**config.mk**
```make
export PLATFORM = asap7
export DESIGN_NAME = eq2_pattern_detector
export DESIGN_NICKNAME = d
export VERILOG_FILES = /design/src/rtl/eq2_pd_pkg.sv /design/src/rtl/eq2_pattern_detector_sym_eq2.sv /design/src/rtl/eq2_pattern_detector.sv
export SDC_FILE = /design/constraint.sdc
export NUM_CORES = 1
export LEC_CHECK = 0
export BUFFER_PORTS_ARGS = -buffer_cell BUFx2_ASAP7_75t_R
export CORE_UTILIZATION = 35
export CORNER = TC
export CTS_BUF_LIST = BUFx16f_ASAP7_75t_R
export DETAILED_ROUTE_END_ITERATION = 10
export HOLD_SLACK_MARGIN = 10.0
export PLACE_DENSITY = 0.6
export REMOVE_ABC_BUFFERS = 1
export SYNTH_ARGS = -nofsm -noshare
export SYNTH_HDL_FRONTEND = slang
export SYNTH_HIERARCHICAL = 1
export SYNTH_MINIMUM_KEEP_SIZE = 0
export SYNTH_SLANG_ARGS = --single-unit
```
**constraint.sdc**
```tcl
# times in ps, capacitances in fF
create_clock -name CLK -period 500 [get_ports CLK]
set_input_delay 100 -clock CLK [delete_from_list [all_inputs] [get_ports CLK]]
set_output_delay 100 -clock CLK [all_outputs]
set_load 3 [all_outputs]
```
**src/rtl/eq2_pd_pkg.sv**
```systemverilog
`default_nettype none
// ============================================================================
// Module      : eq2_pd_pkg
// Description : Shared types and constants for the EQ2 pattern detector.
// Revision    : 1.0 - initial release
// ============================================================================
package eq2_pd_pkg;

  localparam int SYM_W     = 2;
  localparam int DEPTH_MAX = 16;

  typedef logic [SYM_W-1:0] sym_t;

  typedef enum logic [0:0] {
    FILL  = 1'b0,
    ARMED = 1'b1
  } state_t;

endpackage : eq2_pd_pkg
`default_nettype wire

```
**src/rtl/eq2_pattern_detector_sym_eq2.sv**
```systemverilog
`default_nettype none
// ============================================================================
// Module      : sym_eq2
// Description : 2-bit symbol equality cell, one per history slot.
// Revision    : 1.0 - initial release
// ============================================================================
module sym_eq2
  import eq2_pd_pkg::*;
(
  input  sym_t a,
  input  sym_t b,
  output logic eq
);

  // Pure combinational compare of one history slot against its pattern slot
  assign eq = (a == b);

endmodule : sym_eq2
`default_nettype wire

```
**src/rtl/eq2_pattern_detector.sv**
```systemverilog
`default_nettype none
// ============================================================================
// Module      : eq2_pattern_detector
// Description : Streaming 2-bit-symbol pattern detector with valid/ready
//               input, registered match event output and saturating counter.
// Revision    : 1.0 - initial release
// ============================================================================
module eq2_pattern_detector
  import eq2_pd_pkg::*;
#(
  parameter int DEPTH   = 4,
  parameter int OVERLAP = 1,
  parameter int CNT_W   = 8
) (
  input  logic                   CLK,
  input  logic                   RESET,
  input  logic [2*DEPTH-1:0]     PATTERN,
  input  sym_t                   in_data,
  input  logic                   in_valid,
  output logic                   in_ready,
  output logic                   out_valid,
  input  logic                   out_ready,
  output logic [CNT_W-1:0]       out_pos,
  output logic [CNT_W-1:0]       match_cnt
);

  localparam int                HIST_W  = SYM_W * DEPTH;
  localparam int                FILL_W  = $clog2(DEPTH_MAX + 1);
  localparam logic [FILL_W-1:0] C_DEPTH = FILL_W'(DEPTH);

  logic [HIST_W-1:0] r_hist;
  logic [HIST_W-1:0] w_next_hist;
  logic [FILL_W-1:0] r_fill;
  logic [FILL_W-1:0] w_next_fill;
  logic [CNT_W-1:0]  r_sym_idx;
  logic [CNT_W-1:0]  r_out_pos;
  logic [CNT_W-1:0]  r_match_cnt;
  logic              r_out_valid;
  logic [DEPTH-1:0]  w_slot_eq;
  logic              w_accept;
  logic              w_full_next;
  logic              w_hit;
  logic              w_flush;
  state_t            r_state;
  state_t            w_state_nxt;

  // Ready whenever the output slot is empty or being drained this cycle
  assign in_ready    = !r_out_valid | out_ready;
  assign w_accept    = in_valid & in_ready;

  // Would-be history and fill level including the symbol on the input
  assign w_next_hist = {r_hist[HIST_W-SYM_W-1:0], in_data};
  assign w_next_fill = (r_state == ARMED) ? C_DEPTH : r_fill + 1'b1;
  assign w_full_next = (w_next_fill == C_DEPTH);
  assign w_hit       = w_accept & w_full_next & (&w_slot_eq);
  assign w_flush     = w_hit & (OVERLAP == 0);

  generate
    for (genvar k = 0; k < DEPTH; k++) begin : g_slot
      sym_eq2 u_eq (
        .a  (w_next_hist[SYM_W*k +: SYM_W]),
        .b  (PATTERN[SYM_W*k +: SYM_W]),
        .eq (w_slot_eq[k])
      );
    end
  endgenerate

  // State register
  always_ff @(posedge CLK) begin
    if (RESET) r_state <= FILL;
    else       r_state <= w_state_nxt;
  end

  // Next state: arm once DEPTH symbols are held, disarm when a match flushes
  always_comb begin
    w_state_nxt = r_state;
    case (r_state)
      FILL:    if (w_accept && w_full_next && !w_flush) w_state_nxt = ARMED;
      ARMED:   if (w_flush) w_state_nxt = FILL;
      default: w_state_nxt = FILL;
    endcase
  end

  // Symbol history, fill level and running symbol index
  always_ff @(posedge CLK) begin
    if (RESET) begin
      r_hist    <= '0;
      r_fill    <= '0;
      r_sym_idx <= '0;
    end else if (w_accept) begin
      r_sym_idx <= r_sym_idx + 1'b1;
      if (w_flush) begin
        r_hist <= '0;
        r_fill <= '0;
      end else begin
        r_hist <= w_next_hist;
        r_fill <= w_next_fill;
      end
    end
  end

  // Match event register and saturating match counter
  always_ff @(posedge CLK) begin
    if (RESET) begin
      r_out_valid <= 1'b0;
      r_out_pos   <= '0;
      r_match_cnt <= '0;
    end else if (w_hit) begin
      r_out_valid <= 1'b1;
      r_out_pos   <= r_sym_idx;
      if (r_match_cnt != '1) r_match_cnt <= r_match_cnt + 1'b1;
    end else if (r_out_valid && out_ready) begin
      r_out_valid <= 1'b0;
    end
  end

  assign out_valid = r_out_valid;
  assign out_pos   = r_out_pos;
  assign match_cnt = r_match_cnt;

endmodule : eq2_pattern_detector
`default_nettype wire

```
==> impl_metrics.json, run 1 <==
{
  "status": "completed",
  "gp_congestion": 0.5023,
  "grt_pass1_vias": 1693,
  "core_area_um2": 75.58,
  "first_iter_violations": 65,
  "max_slew_margin_pct": 50.20,
  "holdCritPathClass": "flop to flop",
  "wirelength_um": 436,
  "synth_compound_area_share_pct": 21.15,
  "fin_area_um2": 32.24,
  "cts_hold_buf": 0,
  "cts_root_buffer": "BUFx16f",
  "worst-path-max-fanout": 16,
  "path_cells": "INVx1 -> XNOR2x1 -> AND2x4 -> AND4x1 -> OAI21x1 -> OR3x2 -> OR4x1 -> AO21x2",
  "p_seq_share_pct": 41.7,
  "ys_types": 30,
  "cts_buffer_depth": 2,
  "synth_comb_area_leader": "simple AND/OR/NAND/NOR gates",
  "fin_setup_tns_ps": 0,
  "period_share_pct": 65.10,
  "endpoint_kind": "flop",
  "dieArea_um2": 116.8,
  "placed_area_um2": 30.37,
  "cts.clk_slew.worst_paths_ps": 11,
  "synth-xor-area-share_pct": 5.743,
  "max_stage_delay_ps": 68,
  "cts_max_level": 2,
  "yosys_register_bits": 37,
  "crit_required_ps": 535,
  "fmax_mhz": 3072,
  "dr.pass1.iters": 2,
  "row_count": 32,
  "startpoint_type": "flop",
  "dieHeight_um": 10.81,
  "wl_m2_um": 183,
  "layout-area-overhead-vs-synth_pct": 18.68,
  "fill_cells": 367,
  "synthAdderAreaFrac_pct": 0,
  "peakVddDrop_mv": 1.895,
  "die_width_um": 10.81,
  "startpoint": "r_hist[1]",
  "grt_pass1_wl_um": 739,
  "cap_violations": 0,
  "routed-wl-m3_um": 194,
  "port_buffers": 31,
  "diodes": 0,
  "tightestPinTransition_ps": 159.3,
  "pwr-share-clk_pct": 50.2,
  "p_switching_w": 0.00005113,
  "viasPerCell": 5.937,
  "slew_viol_final": 0,
  "p_int_w": 0.0001732,
  "critPathBufInv": 1,
  "cts_tree": "built",
  "seq_area_frac_synth_pct": 39.72,
  "clk_latency_ps": 40,
  "syn_area_um2": 27.16,
  "cp_top_family": "simple AND/OR/NAND/NOR gates",
  "critPathKind": "flop to flop",
  "arrival_ps": 360,
  "slowest_stage": "OR3x2",
  "hold_viol_final": 0,
  "grt_max_degree": 25,
  "p_leak_nw": 28.78,
  "cts_setup_buffers": 0,
  "layout.nets": 250,
  "start_util_pct": 35.94,
  "synth_cells": 208,
  "route.m4.wl_um": 46,
  "ioPinCount": 32,
  "yosys.area_share.simple_pct": 24.69,
  "hold_start": "out_pos[0]",
  "grt-ovfl-total": 0,
  "clock_sinks": 37,
  "pwr_density_cell_mw_per_mm2": 6959,
  "hpwl_um": 313.6,
  "drc": 0,
  "final_util_pct": 42.65,
  "wire_per_inst_um": 1.449,
  "rsz0062_at_grt": "false",
  "avgSynthCellArea_um2": 0.1306,
  "period_minus_slack_ps": 325.5,
  "post_route_cells_drive_above_1_share_pct": 32.07,
  "grt_usage_pct": 4.952,
  "routed-via-count": 1787,
  "netSwitchingFraction_pct": 22.79,
  "yosys_warnings": 36,
  "r2r_start": "r_hist[1]",
  "cts_buffers": 5,
  "cts_resized": 0,
  "finalSetupViolCount": 0,
  "power.share.combinational_pct": 8.1,
  "finalClockSkew_ps": 2.055,
  "antenna_left": 0
}
[final cells by class]
| type | count | area [µm²] | area share [%] |
|---|---|---|---|
| Multi-Input combinational cell | 128 | 14.01 | 43.46 |
| Sequential cell | 37 | 10.79 | 33.47 |
| Timing Repair Buffer | 31 | 2.260 | 7.010 |
| Tap cell | 64 | 1.866 | 5.789 |
| Clock buffer | 5 | 1.604 | 4.975 |
| Inverter | 33 | 1.443 | 4.478 |
| Clock inverter | 3 | 0.2624 | 0.8141 |
[placed cells by master (no fill, tap or decap)]
master     n
DFFHQNx1  37
INVx1     33
BUFx2     31
AO21x1    16
AND3x1    12
AOI21x1   12
OR3x1     10
OA211x2   10
NAND2x1   10
OR2x2      9
XNOR2x1    8
OAI21x1    5
BUFx16f    5
AND2x2     4
OR5x1      4
NOR2x1     4
AND2x4     4
OR4x1      3
AO31x2     3
NOR3x1     2
AND4x1     2
AND3x2     2
AND5x1     2
INVx3      2
OA21x2     1
AO221x2    1
AO22x1     1
OR3x2      1
AO21x2     1
XOR2x2     1
INVx6      1
[state kept, by name, indices dropped and copies added (netlist names)]
register   flops
r_sym_idx      8
out_pos        8
r_state        1
match_cnt      8
out_valid      1
r_fill         5
r_hist         6
[per-stage QoR]
| stage | hold WS [ps] | setup WS [ps] | power (W) | cells |
|---|---|---|---|---|
| after global placement | 53.02 | 136.2 | 0.0001139 | 293 |
| final | 52.79 | 174.5 | 0.0002243 | 301 |
| after CTS | 53.60 | 174.6 | 0.0002252 | 301 |
| after floorplan | 51.37 | 170.3 | 0.0001095 | 198 |
| after global routing | 54.92 | 163.0 | 0.0002290 | 301 |
| after detailed placement | 53.47 | 135.7 | 0.0001139 | 293 |
[power by group through the flow]
stage | Combinational [W] | Sequential (W) | Clock, W
floorplan | 0.0000142 | 0.0000953 | 0
global placement | 0.0000184 | 0.0000955 | 0
detailed placement | 0.0000184 | 0.0000955 | 0
CTS | 0.0000184 | 0.0000935 | 0.000113
global route | 0.0000193 | 0.0000935 | 0.000116
finish | 0.0000183 | 0.0000934 | 0.000113
[final timing paths]
| check | endpoint | cells past startpoint | slack [ps] |
|---|---|---|---|
| worst min-delay path | out_pos[0] | 1 | 53 |
| worst max-delay path | match_cnt[2] | 8 | 174 |
| worst min register to register | out_pos[0] | 1 | 53 |
| worst max register to register | match_cnt[2] | 8 | 174 |
[routing by layer]
layer	GRT usage (%)	share of wire (%)	vias up
M5	1.704	2.5	0
M4	2.317	11	15
M1	-	-	746
M3	8.653	44	93
M7	0	0	-
M2	11.75	42	933
M6	0	0	0
[kinds of logic (layout without fill, tap and decap cells)]
logic type | Yosys count | after routing
xor+xnor | 9 | 9
compound gates | 50 | 50
flops | 37 | 37
simple gates | 69 | 69
buf+inv | 43 | 72
[synthesized netlist by cell type]
cell type	instances	area share [%]
AO22x1	1	0.48
OR4x1	3	1.1
AND5x1	2	0.86
AO31x2	3	2.6
BUFx3	3	0.97
OA211x2	10	4.3
AND2x4	4	2.1
INVx1	33	5.3
DFFHQNx1	37	40
NOR2x1	4	1.3
AO21x1	16	5.2
OR3x2	1	0.38
AOI21x1	12	5.2
OR3x1	10	3.2
XOR2x2	1	0.59
AND3x2	2	0.75
BUFx2	5	1.3
XNOR2x1	8	5.2
OR5x1	4	1.7
AND2x2	4	1.3
OR2x2	9	2.9
OAI21x1	5	2.1
AND3x1	12	3.9
AND4x1	2	0.75
OA21x2	1	0.38
BUFx6f	2	1.1
AO221x2	1	0.59
NOR3x1	2	1.2
NAND2x1	10	3.2
AO21x2	1	0.38
(Power assumes the default switching activity.)
==> run 2, diff against run 1 <==
--- a/config.mk
+++ b/config.mk
@@ -5,6 +5,7 @@
 export SDC_FILE = /design/constraint.sdc
 export NUM_CORES = 1
 export LEC_CHECK = 0
+export ABC_AREA = 1
 export BUFFER_PORTS_ARGS = -buffer_cell BUFx2_ASAP7_75t_R
 export CORE_UTILIZATION = 35
 export CORNER = TC
==> constraint.sdc (replaced) <==
# times in ps, capacitances in fF
create_clock -name CLK -period 319 [get_ports CLK]
set_input_delay 63.8 -clock CLK [delete_from_list [all_inputs] [get_ports CLK]]
set_output_delay 63.8 -clock CLK [all_outputs]
set_load 3 [all_outputs]
==> run 2 against run 1 <==
  * Combinational power is 78% higher
  * Non-clock buffer count is 7 higher
  * Global-route usage hardly changed
  * Clock power is 48% higher
  * Critical path type unchanged
==> impl_metrics.json, run 2 <==
{
  "synthTopCellsByCount": "DFFHQNx1 (37), INVx1 (37), NAND2x1 (23)",
  "fmax_mhz": 3512,
  "async_flop_share_pct": 0,
  "dieArea_um2": 129.9,
  "tightestPinTransition_ps": 101.8,
  "avgSynthCellArea_um2": 0.1327,
  "cts_setup_buffers": 0,
  "status": "completed",
  "p_leak_nw": 33.19,
  "cts.clk_slew.worst_paths_ps": 11,
  "gp_congestion": 0.5203,
  "drc": 0,
  "synthDominantCellAreaShare_pct": 34.91,
  "slew_viol_final": 0,
  "ys_types": 27,
  "seq_area_frac_synth_pct": 34.91,
  "grt_pass1_vias": 1946,
  "wire_per_inst_um": 1.409,
  "clk_latency_ps": 40,
  "startpoint": "match_cnt[0]",
  "dr.pass1.iters": 2,
  "viasPerCell": 5.632,
  "pwr_density_cell_mw_per_mm2": 9491,
  "routed-via-count": 1898,
  "start_util_pct": 36.04,
  "endpoint_kind": "flop",
  "arrival_ps": 317,
  "yosys_register_bits": 37,
  "clock_sinks": 37,
  "synth_cells": 233,
  "ys.flop_type": "DFFHQNx1",
  "final_util_pct": 42.52,
  "final_cell_mix": "INVx1 (37), DFFHQNx1 (37), BUFx2 (31), NAND2x1 (23), OA21x2 (17)",
  "dieHeight_um": 11.40,
  "hold_depth": 1,
  "synth_top_cell_by_area": "DFFHQNx1",
  "period_minus_slack_ps": 284.7,
  "die_width_um": 11.40,
  "layout.nets": 282,
  "cts_max_level": 2,
  "synth_area_leaders": "DFFHQNx1 (35%), XOR2x2 (7.8%), NAND2x1 (6.5%)",
  "rsz0062_at_grt": "false",
  "max_slew_margin_pct": 68.19,
  "diodes": 0,
  "port_buffers": 31,
  "cts_root_buffer": "BUFx16f",
  "syn_area_um2": 30.91,
  "period_share_pct": 89.26,
  "grt_pass1_wl_um": 816,
  "layout-area-overhead-vs-synth_pct": 17.97,
  "antenna_left": 0,
  "cap_violations": 0,
  "reg2regPathDepth": 9,
  "grt_max_degree": 18,
  "hpwl_um": 374.4,
  "worst-path-max-fanout": 8,
  "grt-ovfl-total": 0,
  "wirelength_um": 475,
  "hold_start": "match_cnt[7]",
  "finalSetupViolCount": 0,
  "holdCritPathClass": "flop to flop",
  "cts_tree": "built",
  "cts_resized": 0,
  "post_route_cells_drive_above_1_share_pct": 40.15,
  "grt_usage_pct": 4.969,
  "ioPinCount": 32,
  "cts_buffer_depth": 2,
  "row_count": 34,
  "finalClockSkew_ps": 2.208,
  "cts_buffers": 5,
  "startpoint_type": "flop",
  "fin_setup_tns_ps": 0,
  "hold_viol_final": 0,
  "core_area_um2": 85.76,
  "cts_hold_buf": 0,
  "crit_required_ps": 351,
  "first_iter_violations": 46,
  "r2r_start": "match_cnt[0]",
  "yosys_warnings": 36,
  "peakVddDrop_mv": 3.635,
  "critPathKind": "flop to flop"
}
-- run 2: cell types whose count changed after synthesis, moves of 5 or more --
cell	previous run	this run
AO21x1	16	5
NAND2x1	10	23
NAND2x2	0	5
NAND3x1	0	7
NOR2x2	0	8
OA211x2	10	3
OA21x2	1	17
OAI21x1	5	14
OR2x2	9	0
OR3x1	10	0
XNOR2x1	8	0
XOR2x2	1	15
-- run 2: critical path: stages, from the launching register on --
cell and delay, ps:
DFFHQNx1 71, NOR2x2 30, NAND3x2 23, NOR2x2 17, NAND2x2 18, NOR2x2 17, NAND2x2 35, INVx3 28
OAI21x1 19, AOI21x1 15
-- run 2: cells by family after synthesis --
| logic type | Yosys count | synth area share [%] |
|---|---|---|
| AO/OA/AOI/OAI | 55 | 19.67 |
| XOR/XNOR | 15 | 7.783 |
| buffers and inverters | 53 | 10.42 |
| flip-flops | 37 | 34.91 |
| AND/OR/NAND/NOR | 73 | 27.22 |
-- run 2: path summary, 6_finish.rpt --
path | to | slack (ps)
min reg2reg | match_cnt[7] | 53
min | match_cnt[7] | 53
max reg2reg | match_cnt[4] | 34
max | match_cnt[4] | 34
-- run 2: report_power, final --
part / leakage [nW] / internal (W) / total [W] / switching (W)
clock network: 2.71 / 0.000110 / 0.000167 / 0.0000569
registers: 8.18 / 0.000143 / 0.000146 / 0.00000304
logic: 22.3 / 0.0000159 / 0.0000326 / 0.0000167
total: 33.2 / 0.000269 / 0.000346 / 0.0000767
-- run 2: cell type report --
class / count / area [µm²]
fill: 447 / 49.30
multi-input combinational: 143 / 16.90
sequential: 37 / 10.79
timing repair buffer: 38 / 2.931
inverter: 43 / 2.085
tap: 68 / 1.983
clock buffer: 5 / 1.604
clock inverter: 3 / 0.1750
-- run 2: per-stage QoR --
| stage | setup slack, ps | total power [W] | cell area, µm² | hold WS, ps | cells |
|---|---|---|---|---|---|
| after global placement | 30.02 | 0.0001820 | 34.69 | 53.27 | 329 |
| after detailed placement | 27.22 | 0.0001821 | 34.69 | 53.57 | 329 |
| after global routing | 22.55 | 0.0003556 | 36.46 | 55.73 | 337 |
| after floorplan | -52.00 | 0.0001733 | 29.77 | 50.97 | 223 |
| final | 34.26 | 0.0003461 | 36.46 | 53.41 | 337 |
| after CTS | 33.78 | 0.0003488 | 36.46 | 53.75 | 337 |
-- run 2: metal layers --
metal	routed length, µm	GRT usage (%)	vias up
M3	227	9.610	56
M4	19	1.597	33
M2	199	10.83	1007
M5	28	2.252	0
M1	-	-	802
M7	0	0	-
M6	0	0	0
==> run 3, diff against run 2 <==
--- a/config.mk
+++ b/config.mk
@@ -7,12 +7,13 @@
 export LEC_CHECK = 0
 export ABC_AREA = 1
 export BUFFER_PORTS_ARGS = -buffer_cell BUFx2_ASAP7_75t_R
+export CELL_PAD_IN_SITES_DETAIL_PLACEMENT = 0
+export CELL_PAD_IN_SITES_GLOBAL_PLACEMENT = 1
 export CORE_UTILIZATION = 35
 export CORNER = TC
 export CTS_BUF_LIST = BUFx16f_ASAP7_75t_R
 export DETAILED_ROUTE_END_ITERATION = 10
-export HOLD_SLACK_MARGIN = 10.0
-export PLACE_DENSITY = 0.6
+export PLACE_DENSITY = 0.7
 export REMOVE_ABC_BUFFERS = 1
 export SYNTH_ARGS = -nofsm -noshare
 export SYNTH_HDL_FRONTEND = slang
==> run 3 against run 2 <==
  * Non-clock buffer count is 1 lower
  * Worst hold slack improved by 1.3 ps
  * Power increased by 6.8%
  * Combinational power is 2% lower
  * Global-route usage fell by 0.16 points
  * First-iteration DRC count fell by 65%
  * Critical path depth did not move
  * Die area is the same
  * Sequential power barely moved
  * Cell area up 0.52%
  * Largest cell class unchanged
  * Largest power group unchanged
==> impl_metrics.json, run 3 (same netlist as run 2, synthesis figures left out) <==
{
  "dieHeight_um": 11.40,
  "cts_tree": "built",
  "holdCritPathClass": "flop to flop",
  "hold_viol_final": 0,
  "critPathKind": "flop to flop",
  "dr.pass1.iters": 2,
  "period_share_pct": 88.92,
  "layout.nets": 281,
  "startpoint_type": "flop",
  "grt_max_degree": 24,
  "dieArea_um2": 129.9,
  "finalSetupViolCount": 0,
  "routed-via-count": 1876,
  "tightestPinTransition_ps": 100.8,
  "start_util_pct": 36.04,
  "place_inst": 328,
  "fmax_mhz": 3526,
  "worst-path-max-fanout": 8,
  "viasPerCell": 5.583,
  "core_area_um2": 85.76,
  "routed-wl-m3_um": 218,
  "wl_m2_um": 204,
  "max_slew_margin_pct": 68.50,
  "fill_cells": 461,
  "finalClockSkew_ps": 2.708,
  "fin_setup_tns_ps": 0,
  "grt_pass1_wl_um": 788,
  "p_total_w": 0.0003698,
  "final_cell_mix": "INVx1 (37), DFFHQNx1 (37), BUFx2 (31), NAND2x1 (23), OA21x2 (17)",
  "layout-area-overhead-vs-synth_pct": 18.58,
  "peakVddDrop_mv": 2.946,
  "wirelength_um": 469,
  "rsz0062_at_grt": "false",
  "cts_buffer_depth": 2,
  "crit_required_ps": 351,
  "p_leak_nw": 33.57,
  "gp_congestion": 0.5242,
  "clk_latency_ps": 40,
  "clock_sinks": 37,
  "post_route_cells_drive_above_1_share_pct": 39.93,
  "status": "completed",
  "port_buffers": 31,
  "cts_hold_buf": 0,
  "grt_pass1_vias": 1916,
  "die_width_um": 11.40,
  "first_iter_violations": 16,
  "route.m4.wl_um": 24,
  "cts_max_level": 2,
  "grt_usage_pct": 4.811,
  "endpoint_kind": "flop",
  "drc": 0,
  "cap_violations": 0,
  "cts_resized": 0,
  "cts.clk_slew.worst_paths_ps": 11,
  "row_count": 34,
  "antenna_left": 0,
  "ioPinCount": 32,
  "fin_cells": 336,
  "slew_viol_final": 0,
  "period_minus_slack_ps": 283.6,
  "pwr_density_cell_mw_per_mm2": 10090,
  "whs_ps": 54.76,
  "diodes": 0,
  "arrival_ps": 315,
  "cts_buffers": 5,
  "grt-ovfl-total": 0,
  "cts_setup_buffers": 0,
  "hpwl_um": 344.8,
  "cts_root_buffer": "BUFx16f",
  "wire_per_inst_um": 1.396
}
==> run 3: routing by layer <==
metal | GRT usage [%] | part of all wire (%) | vias up
M1 | - | - | 800
M2 | 10.30 | 43 | 991
M3 | 9.390 | 46 | 61
M4 | 1.693 | 5.1 | 24
M5 | 2.119 | 4.7 | 0
M6 | 0 | 0 | 0
M7 | 0 | 0 | -
==> run 3: worst max-delay path, cell delays in order, from the launching register on <==
cell and delay, ps:
DFFHQNx1 71, NOR2x2 30, NAND3x2 23, NOR2x2 18, NAND2x2 19, NOR2x2 17, NAND2x2 36, INVx3 27
OAI21x1 19, AOI21x1 14
==> run 3: layout make-up <==
cell class                      instances  area [µm²]  share of cell area, %
Sequential cell                        37       10.79                  29.44
Tap cell                               68       1.983                  5.410
Timing Repair Buffer                   37       2.843                  7.757
Multi-Input combinational cell        143       16.90                  46.10
Clock buffer                            6       1.925                  5.251
Clock inverter                          2      0.1312                 0.3580
Inverter                               43       2.085                  5.688
==> run 3: path summary, 6_finish.rpt <==
path                startpoint      endpoint  slack [ps]  cells past startpoint
setup reg to reg  match_cnt[0]  match_cnt[6]          35                      9
hold reg to reg   match_cnt[7]  match_cnt[7]          55                      1
setup / recovery  match_cnt[0]  match_cnt[6]          35                      9
hold / removal    match_cnt[7]  match_cnt[7]          55                      1
==> run 3: through the flow <==
step | setup slack (ps) | utilization (%) | cell area, µm²
3_5_place_dp | 29.87 | 40.34 | 34.60
5_1_grt | 21.34 | 42.74 | 36.65
3_3_place_gp | 32.31 | 40.34 | 34.60
4_1_cts | 34.08 | 42.74 | 36.65
2_1_floorplan | -52.00 | - | 29.77
6_report | 35.35 | 42.74 | 36.65
==> run 3: power breakdown <==
group / internal (W) / switching, W / leakage [nW] / total (W)
sequential: 0.000143 / 0.00000305 / 8.18 / 0.000146
clock: 0.000131 / 0.0000601 / 3.20 / 0.000192
combinational: 0.0000156 / 0.0000165 / 22.2 / 0.0000321
total: 0.000290 / 0.0000797 / 33.6 / 0.000370
